Note: the PDK is modified. The flow below ran on IHP SG13G2 with a modified .lib file, in which the cells' delays, pin capacitances and power were randomly rescaled. The results are therefore not those of the original IHP SG13G2. The other PDK files (.lef, .gds, wire RC) are unchanged.

File: src/rtl/rx_pixel_cmd.sv
// rx_pixel_cmd: turns UART bytes into pixel-buffer writes and strip show requests.
module rx_pixel_cmd #(
  parameter int          NUM_PIXELS   = 8,
  parameter int          TIMEOUT_CLKS = 12000,
  parameter logic [7:0]  CMD_SET      = 8'hA5,
  parameter logic [7:0]  CMD_SHOW     = 8'h5A
) (
  input  logic        i_clk,
  input  logic        i_reset,
  input  logic [7:0]  i_rx_byte,
  input  logic        i_rx_valid,
  input  logic        i_strip_busy,
  output logic        o_wr_en,
  output logic [7:0]  o_wr_addr,
  output logic [23:0] o_wr_data,
  output logic        o_show,
  output logic        o_err,
  output logic        o_busy
);
  localparam int CW = $clog2(TIMEOUT_CLKS);
  typedef enum logic [2:0] {IDLE, GET_IDX, GET_G, GET_R, GET_B, SHOW_WAIT} state_t;
  state_t state_q, state_d;
  logic [CW-1:0] cnt_q, cnt_d;
  logic [7:0] idx_q, idx_d, g_q, g_d, r_q, r_d, wr_addr_q, wr_addr_d;
  logic [23:0] wr_data_q, wr_data_d;
  logic wr_en_q, wr_en_d, show_q, show_d, err_q, err_d, in_pkt;
  always_comb begin
    state_d   = state_q;
    cnt_d     = cnt_q;
    idx_d     = idx_q;
    g_d       = g_q;
    r_d       = r_q;
    wr_addr_d = wr_addr_q;
    wr_data_d = wr_data_q;
    wr_en_d   = 1'b0;
    show_d    = 1'b0;
    err_d     = 1'b0;
    in_pkt    = state_q inside {GET_IDX, GET_G, GET_R, GET_B};
    if (in_pkt) cnt_d = i_rx_valid ? '0 : cnt_q + 1'b1;
    case (state_q)
      IDLE: if (i_rx_valid) begin
        if (i_rx_byte == CMD_SET) begin
          state_d = GET_IDX;
          cnt_d   = '0;
        end else if (i_rx_byte == CMD_SHOW) begin
          state_d = i_strip_busy ? SHOW_WAIT : IDLE;
          show_d  = ~i_strip_busy;
        end
      end
      GET_IDX: if (i_rx_valid) begin
        idx_d   = i_rx_byte;
        state_d = GET_G;
      end
      GET_G: if (i_rx_valid) begin
        g_d     = i_rx_byte;
        state_d = GET_R;
      end
      GET_R: if (i_rx_valid) begin
        r_d     = i_rx_byte;
        state_d = GET_B;
      end
      GET_B: if (i_rx_valid) begin
        state_d = IDLE;
        if ({24'd0, idx_q} < 32'(NUM_PIXELS)) begin
          wr_en_d   = 1'b1;
          wr_addr_d = idx_q;
          wr_data_d = {g_q, r_q, i_rx_byte};
        end else err_d = 1'b1;
      end
      SHOW_WAIT: if (i_rx_valid) err_d = 1'b1;
      else if (!i_strip_busy) begin
        show_d  = 1'b1;
        state_d = IDLE;
      end
      default: state_d = IDLE;
    endcase
    // a byte in the timeout cycle wins, so only abort when nothing arrived
    if (in_pkt && !i_rx_valid && cnt_q == CW'(TIMEOUT_CLKS - 1)) begin
      state_d = IDLE;
      err_d   = 1'b1;
    end
  end
  always_ff @(posedge i_clk) begin
    if (i_reset) begin
      state_q   <= IDLE;
      cnt_q     <= '0;
      idx_q     <= '0;
      g_q       <= '0;
      r_q       <= '0;
      wr_addr_q <= '0;
      wr_data_q <= '0;
      wr_en_q   <= 1'b0;
      show_q    <= 1'b0;
      err_q     <= 1'b0;
    end else begin
      state_q   <= state_d;
      cnt_q     <= cnt_d;
      idx_q     <= idx_d;
      g_q       <= g_d;
      r_q       <= r_d;
      wr_addr_q <= wr_addr_d;
      wr_data_q <= wr_data_d;
      wr_en_q   <= wr_en_d;
      show_q    <= show_d;
      err_q     <= err_d;
    end
  end
  assign o_wr_en   = wr_en_q;
  assign o_wr_addr = wr_addr_q;
  assign o_wr_data = wr_data_q;
  assign o_show    = show_q;
  assign o_err     = err_q;
  assign o_busy    = state_q != IDLE;
endmodule

File: config.mk
export PLATFORM = ihp-sg13g2
export DESIGN_NAME = rx_pixel_cmd
export DESIGN_NICKNAME = d
export VERILOG_FILES = /design/src/rtl/rx_pixel_cmd.sv
export SDC_FILE = /design/constraint.sdc
export NUM_CORES = 1
export LEC_CHECK = 0
export BUFFER_PORTS_ARGS = -buffer_cell sg13g2_buf_2
export CORE_UTILIZATION = 41
export DETAILED_ROUTE_END_ITERATION = 10
export LIB_FILES = /design/modified/sg13g2_stdcell_typ_1p20V_25C.lib
export PLACE_DENSITY = 0.72
export SLEW_MARGIN = 20
export SYNTH_ARGS = -nofsm -noshare
export SYNTH_HDL_FRONTEND = slang
export SYNTH_SLANG_ARGS = --single-unit
File: constraint.sdc
create_clock -name i_clk -period 3.43 [get_ports i_clk]
set_clock_uncertainty 0.1 [all_clocks]
set_input_delay 0.5145 -clock i_clk [delete_from_list [all_inputs] [get_ports i_clk]]
set_output_delay 0.5145 -clock i_clk [all_outputs]
set_load 0.03 [all_outputs]
File: ihp-sg13g2_excerpts/config.mk
# Some lines of ihp-sg13g2/config.mk
# A value set with ?= is a default, which the design's own settings replace.
export DONT_USE_CELLS += \
sg13g2_lgcp_1 \
sg13g2_sighold \
sg13g2_slgcp_1 \
sg13g2_dfrbp_2
export IO_PLACER_V ?= Metal2
export IO_PLACER_H ?= Metal3
export CORE_MARGIN ?= 17.5
export PLACE_DENSITY ?= 0.65
export MIN_ROUTING_LAYER    ?= Metal2
export MAX_ROUTING_LAYER    ?= Metal5
File: ihp-sg13g2_excerpts/tech.lef
# Some lines of ihp-sg13g2/lef/sg13g2_tech.lef
LAYER Metal2
  TYPE ROUTING ;
  DIRECTION VERTICAL ;
  PITCH 0.48 ;
  WIDTH 0.20 ;
END Metal2
LAYER Metal3
  TYPE ROUTING ;
  DIRECTION HORIZONTAL ;
  PITCH 0.42 ;
  WIDTH 0.20 ;
END Metal3
LAYER Metal4
  TYPE ROUTING ;
  DIRECTION VERTICAL ;
  PITCH 0.48 ;
  WIDTH 0.20 ;
END Metal4
LAYER Metal5
  TYPE ROUTING ;
  DIRECTION HORIZONTAL ;
  PITCH 0.42 ;
  WIDTH 0.20 ;
END Metal5
# Some lines of ihp-sg13g2/lef/sg13g2_stdcell.lef
SITE CoreSite
  CLASS CORE ;
  SIZE 0.48 BY 3.78 ;
END CoreSite
File: ihp-sg13g2_excerpts/setRC.tcl
# Some lines of ihp-sg13g2/setRC.tcl
# kohm/um and pF/um, for estimates until the routed wires are extracted.
set_layer_rc -layer Metal2 -resistance 2.53519E-03 -capacitance 1.69121E-04
set_layer_rc -layer Metal3 -resistance 1.54329E-03 -capacitance 1.82832E-04
set_layer_rc -layer Metal4 -resistance 6.31424E-04 -capacitance 1.66454E-04
set_layer_rc -layer Metal5 -resistance 6.84051E-04 -capacitance 8.57431E-05
set_wire_rc -signal -resistance 2.07259E-03 -capacitance 1.73072E-04
set_wire_rc -clock -resistance 2.48603E-03 -capacitance 1.44812E-04
File: ihp-sg13g2_excerpts/modified/cells.lib
/* modified .lib (not the original values) */
/* An excerpt, not the whole library; the values are the modified ones that the flow read. It holds,
   for a selection of cell families, the type with the most instances after synthesis of run 1. Some
   cells of the worst setup path after layout of run 1 are included. Some of that path's arcs have
   their delay table, with only the index points near the path's slews and loads. The other tables
   are samples, cut to their first index points. Other cells, attributes and tables are omitted. */
/* /design/modified/sg13g2_stdcell_typ_1p20V_25C.lib (modified) */
library (sg13g2_stdcell_typ_1p20V_25C) {
  delay_model : table_lookup;
  capacitive_load_unit (1,pf);
  leakage_power_unit : "1pW";
  time_unit : "1ns";
  voltage_unit : "1V";
  nom_voltage : 1.2;
  power_lut_template (POWER_7x7ds1) {
    variable_1 : input_transition_time;
    variable_2 : total_output_net_capacitance;
  }
  lu_table_template (TIMING_DELAY_7x7ds1) {
    variable_1 : input_net_transition;
    variable_2 : total_output_net_capacitance;
  }
  power_lut_template (passive_POWER_7x1ds1) {
    variable_1 : input_transition_time;
  }
  cell (sg13g2_a21oi_1) {
    area : 9.072;
    cell_leakage_power : 238.112;
    pin (Y) {
      direction : "output";
      function : "!((A1*A2)+B1)";
      timing () {
        related_pin : "A1";
        timing_sense : negative_unate;
        timing_type : combinational;
        cell_rise (TIMING_DELAY_7x7ds1) {
          index_1 ("0.0186, 0.0966");
          index_2 ("0.001, 0.0234");
          values ( \
            "0.0525394, 0.200147", \
            "0.0813655, 0.236501" \
          );
        }
      }
      internal_power () {
        related_pin : "B1";
        rise_power (POWER_7x7ds1) {
          index_1 ("0.0186, 0.0966, 0.174");
          index_2 ("0.001, 0.0234, 0.039");
          values ( \
            "0.00189611, 0.00227442, 0.00223953", \
            "0.00184585, 0.00206401, 0.00210462", \
            "0.00197606, 0.00199928, 0.00204959" \
          );
        }
      }
    }
    pin (A1) {
      direction : "input";
      capacitance : 0.00352629;
      rise_capacitance : 0.00349353;
      fall_capacitance : 0.00355905;
    }
    pin (A2) {
      direction : "input";
      capacitance : 0.0035679;
      rise_capacitance : 0.00362211;
      fall_capacitance : 0.0035137;
    }
    pin (B1) {
      direction : "input";
      capacitance : 0.0033676;
      rise_capacitance : 0.0034501;
      fall_capacitance : 0.00328511;
    }
  }
  cell (sg13g2_and2_1) {
    area : 9.072;
    cell_leakage_power : 156.875;
    pin (X) {
      direction : "output";
      function : "(A*B)";
      timing () {
        related_pin : "A";
        timing_sense : positive_unate;
        timing_type : combinational;
        cell_rise (TIMING_DELAY_7x7ds1) {
          index_1 ("0.0186, 0.0966, 0.174");
          index_2 ("0.001, 0.0234, 0.039");
          values ( \
            "0.0881757, 0.179659, 0.237784", \
            "0.130988, 0.223766, 0.28179", \
            "0.159083, 0.252959, 0.311284" \
          );
        }
      }
    }
    pin (A) {
      direction : "input";
      capacitance : 0.00211032;
      rise_capacitance : 0.00211183;
      fall_capacitance : 0.00210881;
    }
    pin (B) {
      direction : "input";
      capacitance : 0.00210498;
      rise_capacitance : 0.00214928;
      fall_capacitance : 0.00206067;
    }
  }
  cell (sg13g2_buf_1) {
    area : 7.2576;
    cell_leakage_power : 131.277;
    pin (X) {
      direction : "output";
      function : "A";
      timing () {
        related_pin : "A";
        timing_sense : positive_unate;
        timing_type : combinational;
        cell_fall (TIMING_DELAY_7x7ds1) {
          index_1 ("0.3294, 0.6408");
          index_2 ("0.001, 0.0234, 0.039");
          values ( \
            "0.167234, 0.245182, 0.289236", \
            "0.212524, 0.298963, 0.34306" \
          );
        }
      }
    }
    pin (A) {
      direction : "input";
      capacitance : 0.00185598;
      rise_capacitance : 0.00188004;
      fall_capacitance : 0.00183192;
    }
  }
  cell (sg13g2_dfrbpq_1) {
    area : 48.9888;
    cell_leakage_power : 791.3;
    pin (Q) {
      direction : "output";
      function : "IQ";
      timing () {
        related_pin : "CLK";
        timing_sense : non_unate;
        timing_type : rising_edge;
        cell_fall (TIMING_DELAY_7x7ds1) {
          index_1 ("0.0186, 0.0966");
          index_2 ("0.001, 0.0234, 0.039");
          values ( \
            "0.199028, 0.269762, 0.314413", \
            "0.247543, 0.31844, 0.363268" \
          );
        }
      }
    }
    pin (CLK) {
      direction : "input";
      capacitance : 0.00254811;
      rise_capacitance : 0.0027318;
      fall_capacitance : 0.00233379;
      internal_power () {
        rise_power (passive_POWER_7x1ds1) {
          index_1 ("0.0186, 0.0966");
          values ( \
            "0.0151341, 0.0146049" \
          );
        }
      }
    }
    pin (D) {
      direction : "input";
      capacitance : 0.00130605;
      rise_capacitance : 0.00129677;
      fall_capacitance : 0.00131534;
    }
    pin (RESET_B) {
      direction : "input";
      capacitance : 0.00467973;
      rise_capacitance : 0.00468886;
      fall_capacitance : 0.00467211;
    }
    ff (IQ,IQN) {
      clear : "RESET_B'";
      clocked_on : "CLK";
      next_state : "D";
    }
  }
  cell (sg13g2_inv_1) {
    area : 5.4432;
    cell_leakage_power : 135.457;
    pin (Y) {
      direction : "output";
      function : "!(A)";
      timing () {
        related_pin : "A";
        timing_sense : negative_unate;
        timing_type : combinational;
        cell_rise (TIMING_DELAY_7x7ds1) {
          index_1 ("0.0186, 0.0966");
          index_2 ("0.001, 0.0234");
          values ( \
            "0.0273511, 0.112913", \
            "0.0529784, 0.169414" \
          );
        }
      }
    }
    pin (A) {
      direction : "input";
      capacitance : 0.00318287;
      rise_capacitance : 0.00324031;
      fall_capacitance : 0.00312544;
    }
  }
  cell (sg13g2_mux2_1) {
    area : 18.144;
    cell_leakage_power : 335.021;
    pin (X) {
      direction : "output";
      function : "(!S*A0)+(S*A1)";
      timing () {
        related_pin : "A0";
        timing_sense : positive_unate;
        timing_type : combinational;
        cell_rise (TIMING_DELAY_7x7ds1) {
          index_1 ("0.0186, 0.0966");
          index_2 ("0.001, 0.0234");
          values ( \
            "0.0816506, 0.154637", \
            "0.118354, 0.191684" \
          );
        }
      }
    }
    pin (A0) {
      direction : "input";
      capacitance : 0.00311422;
      rise_capacitance : 0.00316177;
      fall_capacitance : 0.00306665;
    }
    pin (A1) {
      direction : "input";
      capacitance : 0.00323076;
      rise_capacitance : 0.00327813;
      fall_capacitance : 0.0031834;
    }
    pin (S) {
      direction : "input";
      capacitance : 0.00565635;
      rise_capacitance : 0.00570818;
      fall_capacitance : 0.00560451;
    }
  }
  cell (sg13g2_nand2_1) {
    area : 7.2576;
    cell_leakage_power : 149.492;
    pin (Y) {
      direction : "output";
      function : "!(A*B)";
      internal_power () {
        related_pin : "B";
        rise_power (POWER_7x7ds1) {
          index_1 ("0.0186, 0.0966, 0.174");
          index_2 ("0.001, 0.0234, 0.039");
          values ( \
            "0.00249359, 0.0026822, 0.00265065", \
            "0.00229858, 0.00250818, 0.00251482", \
            "0.0024473, 0.00242935, 0.00247679" \
          );
        }
      }
    }
    pin (A) {
      direction : "input";
      capacitance : 0.00277049;
      rise_capacitance : 0.00281053;
      fall_capacitance : 0.00273045;
    }
    pin (B) {
      direction : "input";
      capacitance : 0.002859;
      rise_capacitance : 0.00297219;
      fall_capacitance : 0.00274579;
    }
  }
  cell (sg13g2_nand4_1) {
    area : 10.8864;
    pin (Y) {
      direction : "output";
      function : "!(A*B*C*D)";
      timing () {
        related_pin : "C";
        timing_sense : negative_unate;
        timing_type : combinational;
        cell_fall (TIMING_DELAY_7x7ds1) {
          index_1 ("0.174, 0.3294, 0.6408");
          index_2 ("0.0234, 0.039");
          values ( \
            "0.425911, 0.594032", \
            "0.489588, 0.663076", \
            "0.598142, 0.78691" \
          );
        }
      }
    }
    pin (A) {
      direction : "input";
      capacitance : 0.00275619;
      rise_capacitance : 0.00278637;
      fall_capacitance : 0.002726;
    }
    pin (B) {
      direction : "input";
      capacitance : 0.00288993;
      rise_capacitance : 0.0029827;
      fall_capacitance : 0.00279714;
    }
    pin (C) {
      direction : "input";
      capacitance : 0.00290791;
      rise_capacitance : 0.00301288;
      fall_capacitance : 0.00280293;
    }
    pin (D) {
      direction : "input";
      capacitance : 0.00287937;
      rise_capacitance : 0.00299642;
      fall_capacitance : 0.00276232;
    }
  }
  cell (sg13g2_nor2_1) {
    area : 7.2576;
    cell_leakage_power : 132.678;
    pin (Y) {
      direction : "output";
      function : "!(A+B)";
    }
    pin (A) {
      direction : "input";
      capacitance : 0.00337515;
      rise_capacitance : 0.00334352;
      fall_capacitance : 0.00340679;
    }
    pin (B) {
      direction : "input";
      capacitance : 0.00324016;
      rise_capacitance : 0.00332197;
      fall_capacitance : 0.00315833;
    }
  }
  cell (sg13g2_nor3_1) {
    area : 9.072;
    pin (Y) {
      direction : "output";
      function : "!(A+B+C)";
      timing () {
        related_pin : "B";
        timing_sense : negative_unate;
        timing_type : combinational;
        cell_fall (TIMING_DELAY_7x7ds1) {
          index_1 ("0.0186, 0.0966");
          index_2 ("0.001, 0.0234, 0.039");
          values ( \
            "0.0383043, 0.107535, 0.15422", \
            "0.0777424, 0.172781, 0.222911" \
          );
        }
      }
    }
    pin (A) {
      direction : "input";
      capacitance : 0.00334219;
      rise_capacitance : 0.00329684;
      fall_capacitance : 0.00338752;
    }
    pin (B) {
      direction : "input";
      capacitance : 0.00335471;
      rise_capacitance : 0.00334404;
      fall_capacitance : 0.00336539;
    }
    pin (C) {
      direction : "input";
      capacitance : 0.00321762;
      rise_capacitance : 0.00330356;
      fall_capacitance : 0.00313169;
    }
  }
  cell (sg13g2_o21ai_1) {
    area : 9.072;
    cell_leakage_power : 202.624;
    pin (Y) {
      direction : "output";
      function : "!((A1+A2)*B1)";
      timing () {
        related_pin : "A1";
        timing_sense : negative_unate;
        timing_type : combinational;
        cell_rise (TIMING_DELAY_7x7ds1) {
          index_1 ("0.0186, 0.0966");
          index_2 ("0.001, 0.0234");
          values ( \
            "0.101599, 0.339913", \
            "0.144929, 0.389169" \
          );
        }
      }
    }
    pin (A1) {
      direction : "input";
      capacitance : 0.00357384;
      rise_capacitance : 0.00367203;
      fall_capacitance : 0.00347566;
    }
    pin (A2) {
      direction : "input";
      capacitance : 0.00354104;
      rise_capacitance : 0.00373919;
      fall_capacitance : 0.00334288;
    }
    pin (B1) {
      direction : "input";
      capacitance : 0.00340221;
      rise_capacitance : 0.0034976;
      fall_capacitance : 0.00330682;
    }
  }
  cell (sg13g2_or2_1) {
    area : 9.072;
    cell_leakage_power : 148.215;
    pin (X) {
      direction : "output";
      function : "(A+B)";
      timing () {
        related_pin : "B";
        timing_sense : positive_unate;
        timing_type : combinational;
        cell_rise (TIMING_DELAY_7x7ds1) {
          index_1 ("0.0966, 0.174, 0.3294");
          index_2 ("0.001, 0.0234");
          values ( \
            "0.0950011, 0.167956", \
            "0.118572, 0.192454", \
            "0.151164, 0.228863" \
          );
        }
      }
    }
    pin (A) {
      direction : "input";
      capacitance : 0.0025675;
      rise_capacitance : 0.00255767;
      fall_capacitance : 0.00257732;
    }
    pin (B) {
      direction : "input";
      capacitance : 0.002389;
      rise_capacitance : 0.00244292;
      fall_capacitance : 0.00233508;
    }
  }
  cell (sg13g2_tiehi) {
    area : 7.2576;
    cell_leakage_power : 67.3567;
    pin (L_HI) {
      direction : "output";
      function : "1";
    }
  }
  cell (sg13g2_xnor2_1) {
    area : 14.5152;
    cell_leakage_power : 274.621;
    pin (Y) {
      direction : "output";
      function : "!(A^B)";
      timing () {
        related_pin : "A";
        timing_sense : non_unate;
        timing_type : combinational;
        cell_rise (TIMING_DELAY_7x7ds1) {
          index_1 ("0.0186, 0.0966, 0.174");
          index_2 ("0.001, 0.0234, 0.039");
          values ( \
            "0.0625555, 0.214377, 0.317799", \
            "0.0942285, 0.25137, 0.355211", \
            "0.113904, 0.283322, 0.388059" \
          );
        }
      }
    }
    pin (A) {
      direction : "input";
      capacitance : 0.0062964;
      rise_capacitance : 0.00633358;
      fall_capacitance : 0.00625923;
    }
    pin (B) {
      direction : "input";
      capacitance : 0.00569891;
      rise_capacitance : 0.00572276;
      fall_capacitance : 0.00567505;
    }
  }
}
# results with the modified .lib
# Word-level counts from Yosys, hierarchy flattened
# Cells that the tools add are included.
[totals] regBits=76 elab_cells=72
[classes] addsub=1 magnitude_cmp=1 eq_ne=16 mux=28 bitwise=3 n_reduce_logical=13
[op_table] cell="$mux W14" count=5
[op_table] cell="$mux W3" count=10
[op_table] cell="$pmux W3 S6" count=1
[op_table] cell="$add A14 B1 Y14 const B" count=1
[op_table] cell="$eq A14 B14 Y1 const B" count=1
[op_table] cell="$ne A2 B2 Y1 const B" count=7
[op_table] cell="$mux W1" count=10
[op_table] cell="$eq A8 B7 Y1 const B" count=1
[op_table] cell="$eq A8 B8 Y1 const B" count=1
[op_table] cell="$lt A8 B4 Y1 const B" count=1
[op_table] cell="$reduce_and A8 Y1" count=1
[op_table] cell="$eq A3 B2 Y1 const B" count=2
[op_table] cell="$eq A3 B3 Y1 const B" count=2
[op_table] cell="$reduce_and A2 Y1" count=3
[op_table] cell="$pmux W1 S2" count=2
[op_table] cell="$reduce_bool A4 Y1" count=1
[op_table] cell="$eq A3 B1 Y1 const B" count=1
[op_table] cell="$logic_not A3 Y1" count=1
[op_table] cell="$ne A3 B3 Y1 const B" count=1
[op_table] cell="$not A1 Y1" count=3
[op_table] cell="$reduce_and A3 Y1" count=1
[op_table] cell="$reduce_bool A3 Y1" count=1
[op_table] cell="$reduce_or A3 Y1" count=1
[op_table] cell="$logic_and A1 B1 Y1" count=2
[op_table] cell="2 further kinds" count=2

# Logic depth before layout (Yosys ltp)
# Gate-level depths: netlist of run 1.
[logic_depth] ltp_word=6 ltp_mapped=8 ltp_nobuf=5

# Worst setup path after synthesis of run 1
# No wires, ideal clock.
[synth_timing] kind="input port to flip-flop" startpoint="input i_rx_valid" endpoint="register r_q[6]" setup_time_ns=0.171 t_arrival_ns=1.469 required_time_ns=3.159 slack_ns=1.691 stages=6 path_buffers=2 path_cell_list="buf_8 > nand2_1 > nor3_1 > buf_2 > nand2b_1 > a21oi_1"
[synth_via] elab_chain_len=1
[synth_rtl] item="from (decl)" line_no="11" rtl="input logic i_rx_valid,"
[synth_rtl] item="$reduce_and A2 Y1 (no source line)"
[synth_rtl] item="to (signal assigned)" line_no="100" rtl="r_q <= r_d;"
[synth_rtl] item="to (decl)" line_no="24" rtl="logic [7:0] idx_q, idx_d, g_q, g_d, r_q, r_d, wr_addr_q, wr_addr_d;"
# Every way passes these cells.
# A chain may end at the register's enable or synchronous reset.

# Final worst setup path of run 1
[layout_timing] startpoint="register state_q[1]" endpoint="register state_q[1]"
[layout_via] elab_chain_len=5 word_cells_on_any_way=20 classes_between="13 x eq/ne; 1 x mux; 6 x reduce/logical"
[layout_rtl] item="from (decl)" line_no="22" rtl="state_t state_q, state_d;"
[layout_rtl] item="from (signal assigned)" line_no="96" rtl="state_q <= state_d;"
[layout_rtl] item="$eq A3 B1 Y1 (tied with other cells)" line_no="38, 40"
[layout_rtl] item="$reduce_bool A4 Y1" line_no="38" rtl="in_pkt = state_q inside {GET_IDX, GET_G, GET_R, GET_B};"
[layout_rtl] item="$logic_and A1 B1 Y1 (2 in series)" line_no="78" rtl="if (in_pkt && !i_rx_valid && cnt_q == CW'(TIMEOUT_CLKS - 1)) begin"
[layout_rtl] item="$reduce_or A2 Y1 (no source line)"
# Several ways; a longest one is shown, not always the timed one.

# The excerpt's cells in the synthesized netlist of run 1
[synth_cell_usage] cell_type="dfrbpq_1" count=76 area_um2=3723.1
[synth_cell_usage] cell_type="nand2_1" count=72 area_um2=522.5
[synth_cell_usage] cell_type="a21oi_1" count=49 area_um2=444.5
[synth_cell_usage] cell_type="nor2_1" count=35 area_um2=254.0
[synth_cell_usage] cell_type="xnor2_1" count=11 area_um2=159.7
[synth_cell_usage] cell_type="buf_1" count=11 area_um2=79.8
[synth_cell_usage] cell_type="and2_1" count=8 area_um2=72.6
[synth_cell_usage] cell_type="inv_1" count=8 area_um2=43.5
[synth_cell_usage] cell_type="mux2_1" count=7 area_um2=127.0
[synth_cell_usage] cell_type="nor3_1" count=6 area_um2=54.4
[synth_cell_usage] cell_type="nand4_1" count=5 area_um2=54.4
[synth_cell_usage] cell_type="o21ai_1" count=3 area_um2=27.2
[synth_cell_usage] cell_type="or2_1" count=2 area_um2=18.1
[synth_cell_usage] cell_type="tiehi" count=1 area_um2=7.3
[synth_cell_usage] cell_type="types not in the excerpt (18)" count=64 area_um2=736.6
[synth_cell_usage] cell_type="all cells" count=358 area_um2=6325.0

# Cell delays on the worst setup path of the routed design of run 1
# With extracted wires. A load is pins plus wire; the timer also models wire resistance, so a delay can differ from the table's value at that load.
[layout_path_start] kind="flip-flop to flip-flop" launch_clk_at_ns=0.4025
[layout_path_arcs] cell_type="dfrbpq_1" pins="CLK->Q" edges="rise->fall" input_wire_delay_ns=0.0000 input_transition_ns=0.0422 fanout=5 output_load_pF=0.0197 cell_delay_ns=0.2725
[layout_path_arcs] cell_type="o21ai_1" pins="A1->Y" edges="fall->rise" input_wire_delay_ns=0.0002 input_transition_ns=0.0878 fanout=4 output_load_pF=0.0152 cell_delay_ns=0.2943
[layout_path_arcs] cell_type="nand4_1" pins="C->Y" edges="rise->fall" input_wire_delay_ns=0.0002 input_transition_ns=0.2739 fanout=5 output_load_pF=0.0238 cell_delay_ns=0.4710
[layout_path_arcs] cell_type="buf_1" pins="A->X" edges="fall->fall" input_wire_delay_ns=0.0004 input_transition_ns=0.4027 fanout=6 output_load_pF=0.0348 cell_delay_ns=0.2898
[layout_path_arcs] cell_type="nor4_2" pins="A->Y" edges="fall->rise" input_wire_delay_ns=0.0005 input_transition_ns=0.1468 fanout=2 output_load_pF=0.0099 cell_delay_ns=0.2817
[layout_path_arcs] cell_type="or2_1" pins="B->X" edges="rise->rise" input_wire_delay_ns=0.0001 input_transition_ns=0.2271 fanout=3 output_load_pF=0.0145 cell_delay_ns=0.1749
[layout_path_arcs] cell_type="nor3_1" pins="B->Y" edges="rise->fall" input_wire_delay_ns=0.0001 input_transition_ns=0.0776 fanout=1 output_load_pF=0.0080 cell_delay_ns=0.0960
[layout_path_end] t_arrival_ns=2.2843 required_time_ns=3.5609 slack_ns=1.2766

# results with the modified .lib
==> flow_summary_export.csv, run 1 <==
group,metric,value,unit
floorplanning,pin_count,48,
outcome,status,"finished, violations left",
floorplanning,die_h,159,um
timing,drv_slew,0,
floorplanning,start_util,42.2,%
timing,period_share,62.8,%
global_routing,grt_first_pass_wirelength,17000,um
logic_synthesis,ys_ff_latch,76,
cells_and_area,finalInstanceArea,7720,um^2
timing,fin_crit,2150,ps
cells_and_area,layout-drive-gt1-share,14.2,%
routing,wirelength_metal2,5650,um
run,maxCapViolations,0,
cts,clock_latency,410,ps
place,routabilityCongestion,0.473,
worst_setup_path,critPathKind,"register to register",
worst_setup_path,cp.required,3560,ps
routing,via_per_inst,5.29,
cells_and_area,antenna_cells,0,
logic_synthesis,avgSynthCellArea,17.7,um^2
timing,fmax,464,MHz
cts,cts_buffer_depth,2,
cts,clkTransAtPathRegs,40,ps
cts,cts_tree,"built",
cts,cts.sinks,76,
routing,first_pass_iters,4,
worst_setup_path,r2r_start,"state_q[1]",
routing,num_vias,2688,
global_routing,grt_pass1_vias,2744,
worst_setup_path,cp-startpoint,"state_q[1]",
cts,cts_buffers,17,
timing,drv_fanout,1,
worst_setup_path,critPathArrivalTime,2280,ps
timing,hold_viol,0,
place,postPlaceCellArea,7270,um^2
timing,setup_violations,0,
floorplanning,dieWidth,159,um
global_routing,overflow,0,
place,place_ws,1250,ps
routing,wl_per_cell,20.6,um
cells_and_area,fin_util,51.5,%
logic_synthesis,synth_top_cell_area_share,58.9,%
routing,dr_wl_metal4,296,um
timing,setup_slack,1280,ps
logic_synthesis,synth.area.top_cells,"dfrbpq_1 (59%), nand2_1 (8.3%), a21oi_1 (7.0%), nor2_1 (4.0%), xnor2_1 (2.5%)",
routing,drt-total-wl,10500,um
pwr,p_leak,593,nW
logic_synthesis,ys_seq_area_share,58.9,%
worst_setup_path,crit_fanout,6,
logic_synthesis,yosys.cell_types.count,32,
place,dp_hpwl,8210,um
logic_synthesis,ys_warn_count,1,
cells_and_area,syn2layout_area_growth,22.0,%
global_routing,antenna_found_initial,0,
routing,drc,0,
timing,fin_setup_tns,0,ps
cts,root_buffer,"buf_4",
min_path,min_path_type,"primary input to register",
floorplanning,rows,32,
floorplanning,taps,0,
floorplanning,dieArea,25300,um^2
global_routing,grt_usage,5.85,%
pwr,peakVddDrop,4.33,mV
place,port_buffers,47,
cts,h-tree-depth,4,
routing,detailroute.wirelength.metal3,4510,um
global_routing,grt_start_max_net_pins,17,
cells_and_area,layout_common_cells,"dfrbpq_1 (76), tiehi (76), nand2_1 (72)",
worst_setup_path,start_kind,"register",
routing,ant_nets,0,
timing,tightest_slew,569,ps
timing,rsz0062_at_grt,"no",
logic_synthesis,yosysTopAreaCell,"dfrbpq_1",
min_path,hp-start,"i_reset",
timing,relSlewSlack,77.3,%
logic_synthesis,synthFlopType,"dfrbpq_1",
logic_synthesis,syn_area,6320,um^2
cts,hold_buffers,0,
floorplanning,core,15000,um^2
cells_and_area,nNetsFinal,518,
logic_synthesis,postSynthCellCount,358,
worst_setup_path,end_kind,"register",
pwr,power.density,305,nW/um^2
cts,cts_resized,0,
cts,post-cts-setup-buffer-count,0,
routing,drt_iter0_markers,141,
outcome,violations,"fanout limit",
critical path, stage by stage (launching register included):
cell,delay [ps]
dfrbpq_1,270
o21ai_1,290
nand4_1,470
buf_1,290
nor4_2,280
or2_1,170
nor3_1,100
where the power goes:
group / total, mW / internal [mW] / switching (mW)
sequential: 1.64 / 1.64 / 0.000190
clock: 0.680 / 0.465 / 0.215
combinational: 0.0366 / 0.00935 / 0.0272
layout make-up:
type                       instances  area, um^2
clock buffer                      21         450
fill                             855        7260
inverter                           8        43.5
multi-input combinational        253        2330
sequential                        76        3720
tie                               76         552
timing repair buffer              74         622
per-layer routing:
metal	global-route usage (%)	share of wire, %	up-vias
Metal1	-	-	1465
Metal2	15.2	54	1171
Metal3	8.79	43	52
Metal4	0.213	2.8	0
Metal5	0	0	-
final timing paths:
check | slack, ps | cells past startpoint | to
worst max-delay path | 1280 | 6 | state_q[1]
worst min-delay path | 230 | 2 | o_show
worst max register to register | 1280 | 6 | state_q[1]
worst min register to register | 260 | 1 | o_wr_addr[6]
Yosys cell counts, types with 2 or more instances:
cell	number
xnor2_1	11
inv_1	8
dfrbpq_1	76
nand4_1	5
nand3_1	8
mux2_1	7
nor2_1	35
o21ai_1	3
and2_1	8
nor4_2	2
nand2b_1	14
buf_2	4
nand2_1	72
nor4_1	3
buf_8	4
or2_1	2
nor3_1	6
buf_1	11
xor2_1	4
nand3b_1	2
nor2b_1	14
a21oi_1	49
sequential cells by signal (all words and copies together) (netlist names):
name,cells
o_wr_data,24
cnt_q,14
g_q,8
idx_q,8
o_wr_addr,8
r_q,8
state_q,3
o_err,1
o_show,1
o_wr_en,1
stage by stage:
| step | total power, mW | hold slack [ps] | cells |
|---|---|---|---|
| floorplan | 1.68 | 259 | 433 |
| global placement | 1.69 | 244 | 487 |
| detailed placement | 1.69 | 251 | 487 |
| CTS | 2.37 | 216 | 508 |
| global route | 2.41 | 204 | 508 |
| finish | 2.35 | 231 | 508 |
logic make-up (layout without fill, tap and decap cells):
family | after synthesis | in the layout | synth area share, %
xor+xnor | 15 | 15 | 3.44
buf+inv | 28 | 103 | 4.25
other cells | 1 | 76 | 0.115
mux | 7 | 7 | 2.01
flops | 76 | 76 | 58.9
simple gates | 176 | 176 | 23.3
compound gates | 55 | 55 | 8.06
No activity file was read; power rests on OpenSTA's default activity.
==> run 2: changes to the inputs <==
clock period = 2.1 ns   (was 3.43 ns; I/O delays follow)
# results with the modified .lib
==> run 2 against run 1 <==
Compared with the run above:
- the flow still finishes with violations (fanout limit)
- sequential power increased by 63%
- core utilization increased by 0.63 points
- combinational power grew 70%
- first-iteration DRC count down 35%
- non-clock buffer count rose by 12
- worst setup slack got worse by 1100 ps
- routed wire length is 0.49% higher
- critical path type unchanged
- critical endpoint is now cnt_q[7]
==> flow_summary_export.csv, run 2 (synthesized netlist as in run 1, its figures left out) <==
group,metric,value,unit
cells_and_area,layout_common_cells,"dfrbpq_1 (76), tiehi (76), nand2_1 (72)",
cts,cts.sinks,76,
floorplanning,pin_count,48,
routing,num_vias,2674,
cells_and_area,fill_cells,850,
timing,tightest_slew,405,ps
cts,cts_buffers,17,
timing,drv_slew,0,
run,maxCapViolations,0,
floorplanning,start_util,42.2,%
cells_and_area,nNetsFinal,530,
cts,cts_resized,0,
cells_and_area,layout-drive-gt1-share,14.6,%
pwr,power.density,491,nW/um^2
worst_setup_path,critPathArrivalTime,2010,ps
place,port_buffers,47,
timing,rsz0062_at_grt,"no",
timing,fmax,532,MHz
routing,drt_iter0_markers,92,
pwr,peakVddDrop,9.40,mV
floorplanning,dieWidth,159,um
global_routing,grtUsagemetal4,0,%
global_routing,grt_pass1_vias,2736,
routing,via_per_inst,5.14,
place,dp_hpwl,8250,um
global_routing,grt_first_pass_wirelength,16900,um
timing,holdWs,44.8,ps
cts,clock_latency,390,ps
cells_and_area,syn2layout_area_growth,23.5,%
global_routing,grt_usage,5.82,%
worst_setup_path,r2r_start,"state_q[1]",
cts,cts_tree,"built",
place,routabilityCongestion,0.471,
routing,first_pass_iters,4,
global_routing,metal3_usage,8.99,%
worst_setup_path,critPathKind,"register to register",
global_routing,busiest_layer,"Metal2",
global_routing,overflow,0,
floorplanning,dieArea,25300,um^2
cts,post-cts-setup-buffer-count,0,
outcome,status,"finished, violations left",
cells_and_area,finalInstanceArea,7810,um^2
floorplanning,die_h,159,um
cts,cts_buffer_depth,2,
timing,hold_viol,0,
global_routing,grt.metal2_usage,15.0,%
global_routing,grt_start_max_net_pins,17,
timing,fin_crit,1880,ps
min_path,min_path_type,"primary input to register",
worst_setup_path,start_kind,"register",
cells_and_area,antenna_cells,0,
routing,detailroute.wirelength.metal3,4520,um
routing,dr_wl_metal4,117,um
floorplanning,rows,32,
min_path,hp-start,"i_strip_busy",
place,postPlaceCellArea,7360,um^2
routing,ant_nets,0,
routing,drc,0,
routing,wirelength_metal2,5870,um
timing,fin_setup_tns,0,ps
worst_setup_path,crit_fanout,5,
cts,hold_buffers,0,
floorplanning,taps,0,
timing,setup_violations,0,
cells_and_area,largest_reg_flops,24,
routing,drt-total-wl,10500,um
timing,drv_fanout,1,
routing,wl_per_cell,20.2,um
timing,relSlewSlack,83.9,%
cts,root_buffer,"buf_4",
floorplanning,core,15000,um^2
cts,h-tree-depth,4,
cts,clkTransAtPathRegs,40,ps
worst_setup_path,cp.required,2230,ps
pwr,p_leak,589,nW
timing,period_share,89.5,%
worst_setup_path,end_kind,"register",
outcome,violations,"fanout limit",
worst_setup_path,cp-startpoint,"state_q[1]",
global_routing,antenna_found_initial,0,
run 2: layout make-up:
cell class | count | area (um^2) | area share, %
sequential | 76 | 3720 | 47.7
inverter | 8 | 43.5 | 0.557
timing repair buffer | 86 | 717 | 9.18
tie | 76 | 552 | 7.06
clock buffer | 21 | 450 | 5.76
multi-input combinational | 253 | 2330 | 29.8
run 2: path summary, 6_finish.rpt:
check | to | slack, ps | cells after the start
max | cnt_q[7] | 220 | 6
min | o_show | 40 | 2
max reg2reg | cnt_q[7] | 220 | 6
min reg2reg | o_wr_addr[6] | 260 | 1
run 2: worst max-delay path, stage by stage (launching register included):
cell and delay (ps):
dfrbpq_1 260, o21ai_1 250, nand4_1 460, buf_2 250, nor3_1 180, xnor2_1 160
nor2_1 70
run 2: per-stage QoR:
step                utilization (%)  power (mW)  setup slack [ps]  std cells
detailed placement             49.1        2.77               127        499
global route                   52.1        3.94              36.5        520
CTS                            52.1        3.87               224        520
global placement               49.1        2.77               203        499
floorplan                         -        2.75               435        433
finish                         52.1        3.84               221        520
run 2: routing by layer:
metal | vias to the layer above | part of all wire, %
Metal5 | - | 0
Metal4 | 0 | 1.1
Metal3 | 33 | 43
Metal2 | 1155 | 56
Metal1 | 1486 | -
run 2: power by group:
part	internal, mW	total, mW	switching (mW)
clock	0.759	1.10	0.341
combinational	0.0164	0.0622	0.0458
sequential	2.67	2.68	0.000292
==> run 3: changes to the inputs <==
==> constraint.sdc (replaced) <==
create_clock -name i_clk -period 2.1 [get_ports i_clk]
set_clock_uncertainty 0.1 [all_clocks]
set_input_delay 0.21 -clock i_clk [delete_from_list [all_inputs] [get_ports i_clk]]
set_output_delay 0.21 -clock i_clk [all_outputs]
set_load 0.03 [all_outputs]
# results with the modified .lib
==> run 3 against run 2 <==
Compared with the run above:
- worst setup slack better by 8.4 ps
- sequential power hardly changed
- worst hold slack worse by 32 ps
- non-clock buffer count is 3 higher
- the run still ends with fanout limit unresolved
- cell count is 0.58% higher
- clock power hardly changed
- die area stayed put
- count of clock-buffer cells in the layout stayed put
- largest power group unchanged
- highest routed layer unchanged
==> flow_summary_export.csv, run 3 (synthesized netlist as in run 1, its figures left out) <==
group,metric,value,unit
timing,drv_fanout,1,
worst_setup_path,end_kind,"register",
pwr,p_leak,582,nW
cells_and_area,syn2layout_area_growth,25.0,%
worst_setup_path,cp_num_buf_inv,3,
cts,cts.sinks,76,
timing,period_share,89.1,%
routing,wirelength_metal2,5810,um
cells_and_area,final_cell_count_no_fill,523,
timing,tightest_slew,329,ps
worst_setup_path,start_kind,"primary input",
place,port_buffers,47,
global_routing,overflow,0,
pwr,switchingPower,0.390,mW
place,routabilityCongestion,0.472,
cells_and_area,layout-drive-gt1-share,14.5,%
routing,dr_wl_metal4,65,um
global_routing,grt_first_pass_wirelength,16800,um
pwr,power.share.sequential,69.5,%
worst_setup_path,max_stage_delay,450,ps
timing,rsz0062_at_grt,"no",
cts,cts_tree,"built",
worst_setup_path,critPathKind,"primary input to register",
place,place_ws,227,ps
floorplanning,die_h,159,um
floorplanning,start_util,42.2,%
cts,cts_buffers,17,
worst_setup_path,worst_path_dominant_cell_family,"buffers and inverters",
place,postPlaceCellArea,7320,um^2
global_routing,grt_pass1_vias,2816,
timing,setup_slack,229,ps
cts,cts_buffer_depth,2,
cts,clock_latency,400,ps
timing,fin_crit,1870,ps
worst_setup_path,crit_fanout,6,
pwr,peakVddDrop,6.34,mV
cts,root_buffer,"buf_4",
place,dp_hpwl,7850,um
global_routing,grt_start_max_net_pins,17,
timing,hold_viol,0,
cells_and_area,largest_reg_flops,24,
pwr,pwr-share-comb,1.9,%
worst_setup_path,path_cells,"dlygate4sd3_1 -> buf_2 -> nor2b_1 -> nand4_1 -> nand2b_1 -> a21o_1 -> buf_1 -> nor2_1",
timing,fmax,534,MHz
worst_setup_path,r2r_start,"state_q[1]",
outcome,status,"finished, violations left",
global_routing,antenna_found_initial,0,
pwr,total_power,3.85,mW
floorplanning,dieArea,25300,um^2
floorplanning,rows,32,
timing,fin_setup_tns,0,ps
min_path,hp-start,"i_rx_byte[4]",
cells_and_area,finalInstanceArea,7910,um^2
floorplanning,taps,0,
run,maxCapViolations,0,
worst_setup_path,slowest_stage,"dlygate4sd3_1",
cells_and_area,antenna_cells,0,
min_path,min_path_type,"primary input to register",
timing,setup_violations,0,
routing,drt-total-wl,10300,um
routing,detailroute.wirelength.metal3,4390,um
cells_and_area,fill_cells,854,
cells_and_area,layout_common_cells,"dfrbpq_1 (76), tiehi (76), nand2_1 (72)",
pwr,p_clk_share,28.6,%
worst_setup_path,critPathArrivalTime,2010,ps
cts,clkTransAtPathRegs,40,ps
worst_setup_path,cp.required,2240,ps
pwr,p_int,3.46,mW
floorplanning,dieWidth,159,um
routing,ant_nets,0,
outcome,violations,"fanout limit",
routing,drc,0,
routing,first_pass_iters,4,
floorplanning,pin_count,48,
timing,drv_slew,0,
cts,h-tree-depth,4,
routing,num_vias,2678,
place,placed_cells,494,
timing,relSlewSlack,86.9,%
worst_setup_path,cp-startpoint,"i_rx_byte[5]",
floorplanning,core,15000,um^2
routing,wl_per_cell,19.6,um
pwr,power.density,487,nW/um^2
global_routing,grt_usage,5.76,%
routing,drt_iter0_markers,74,
routing,via_per_inst,5.12,
cells_and_area,nNetsFinal,533,
pwr,swShare,10.1,%
-- run 3: through the flow --
step / util [%] / hold slack [ps]
after CTS: 52.8 / 2.26
final: 52.8 / 12.5
after global routing: 52.8 / 9.99
after global placement: 48.9 / 245
after floorplan: - / 194
after detailed placement: 48.9 / 247
-- run 3: layout make-up --
cell class,count,area (um^2),share of cell area (%)
clock buffers,21,450,5.69
inverters,8,43.5,0.551
multi-input cells,253,2330,29.4
flip-flops and latches,76,3720,47.1
tie cells,76,552,6.98
repair buffers,89,811,10.3
-- run 3: final timing paths --
kind                        to  slack [ps]  depth (start not counted)
setup / recovery      cnt_q[7]         230                          8
hold / removal    o_wr_data[4]          10                          3
setup reg to reg     cnt_q[12]         230                          6
hold reg to reg   o_wr_addr[5]         260                          1
-- run 3: power groups by stage --
| stage | clock network [mW] | registers [mW] | logic [mW] |
|---|---|---|---|
| floorplan | 0 | 2.71 | 0.0363 |
| global placement | 0 | 2.71 | 0.0596 |
| detailed placement | 0 | 2.71 | 0.0603 |
| CTS | 1.13 | 2.67 | 0.0696 |
| global route | 1.19 | 2.67 | 0.0825 |
| finish | 1.10 | 2.68 | 0.0726 |
-- run 3: timing repair --
item	CTS	global route
resized for setup	0	1
setup endpoints to repair	0	1
setup buffers	0	0
hold endpoints to repair	8	1
hold buffers	8	1
-- run 3: tightest hold or removal path, delay by kind of cell --
family,cells,cell delay (ps)
AOI/OAI and AO/OA,1,60
buffers and inverters,1,120
and+or+nand+nor,1,70
-- run 3: metal layers --
layer | GRT usage [%] | vias up | part of all wire (%)
Metal5 | 0 | - | 0
Metal4 | 0 | 0 | 0.63
Metal3 | 8.64 | 17 | 43
Metal2 | 15.2 | 1171 | 57
Metal1 | - | 1490 | -
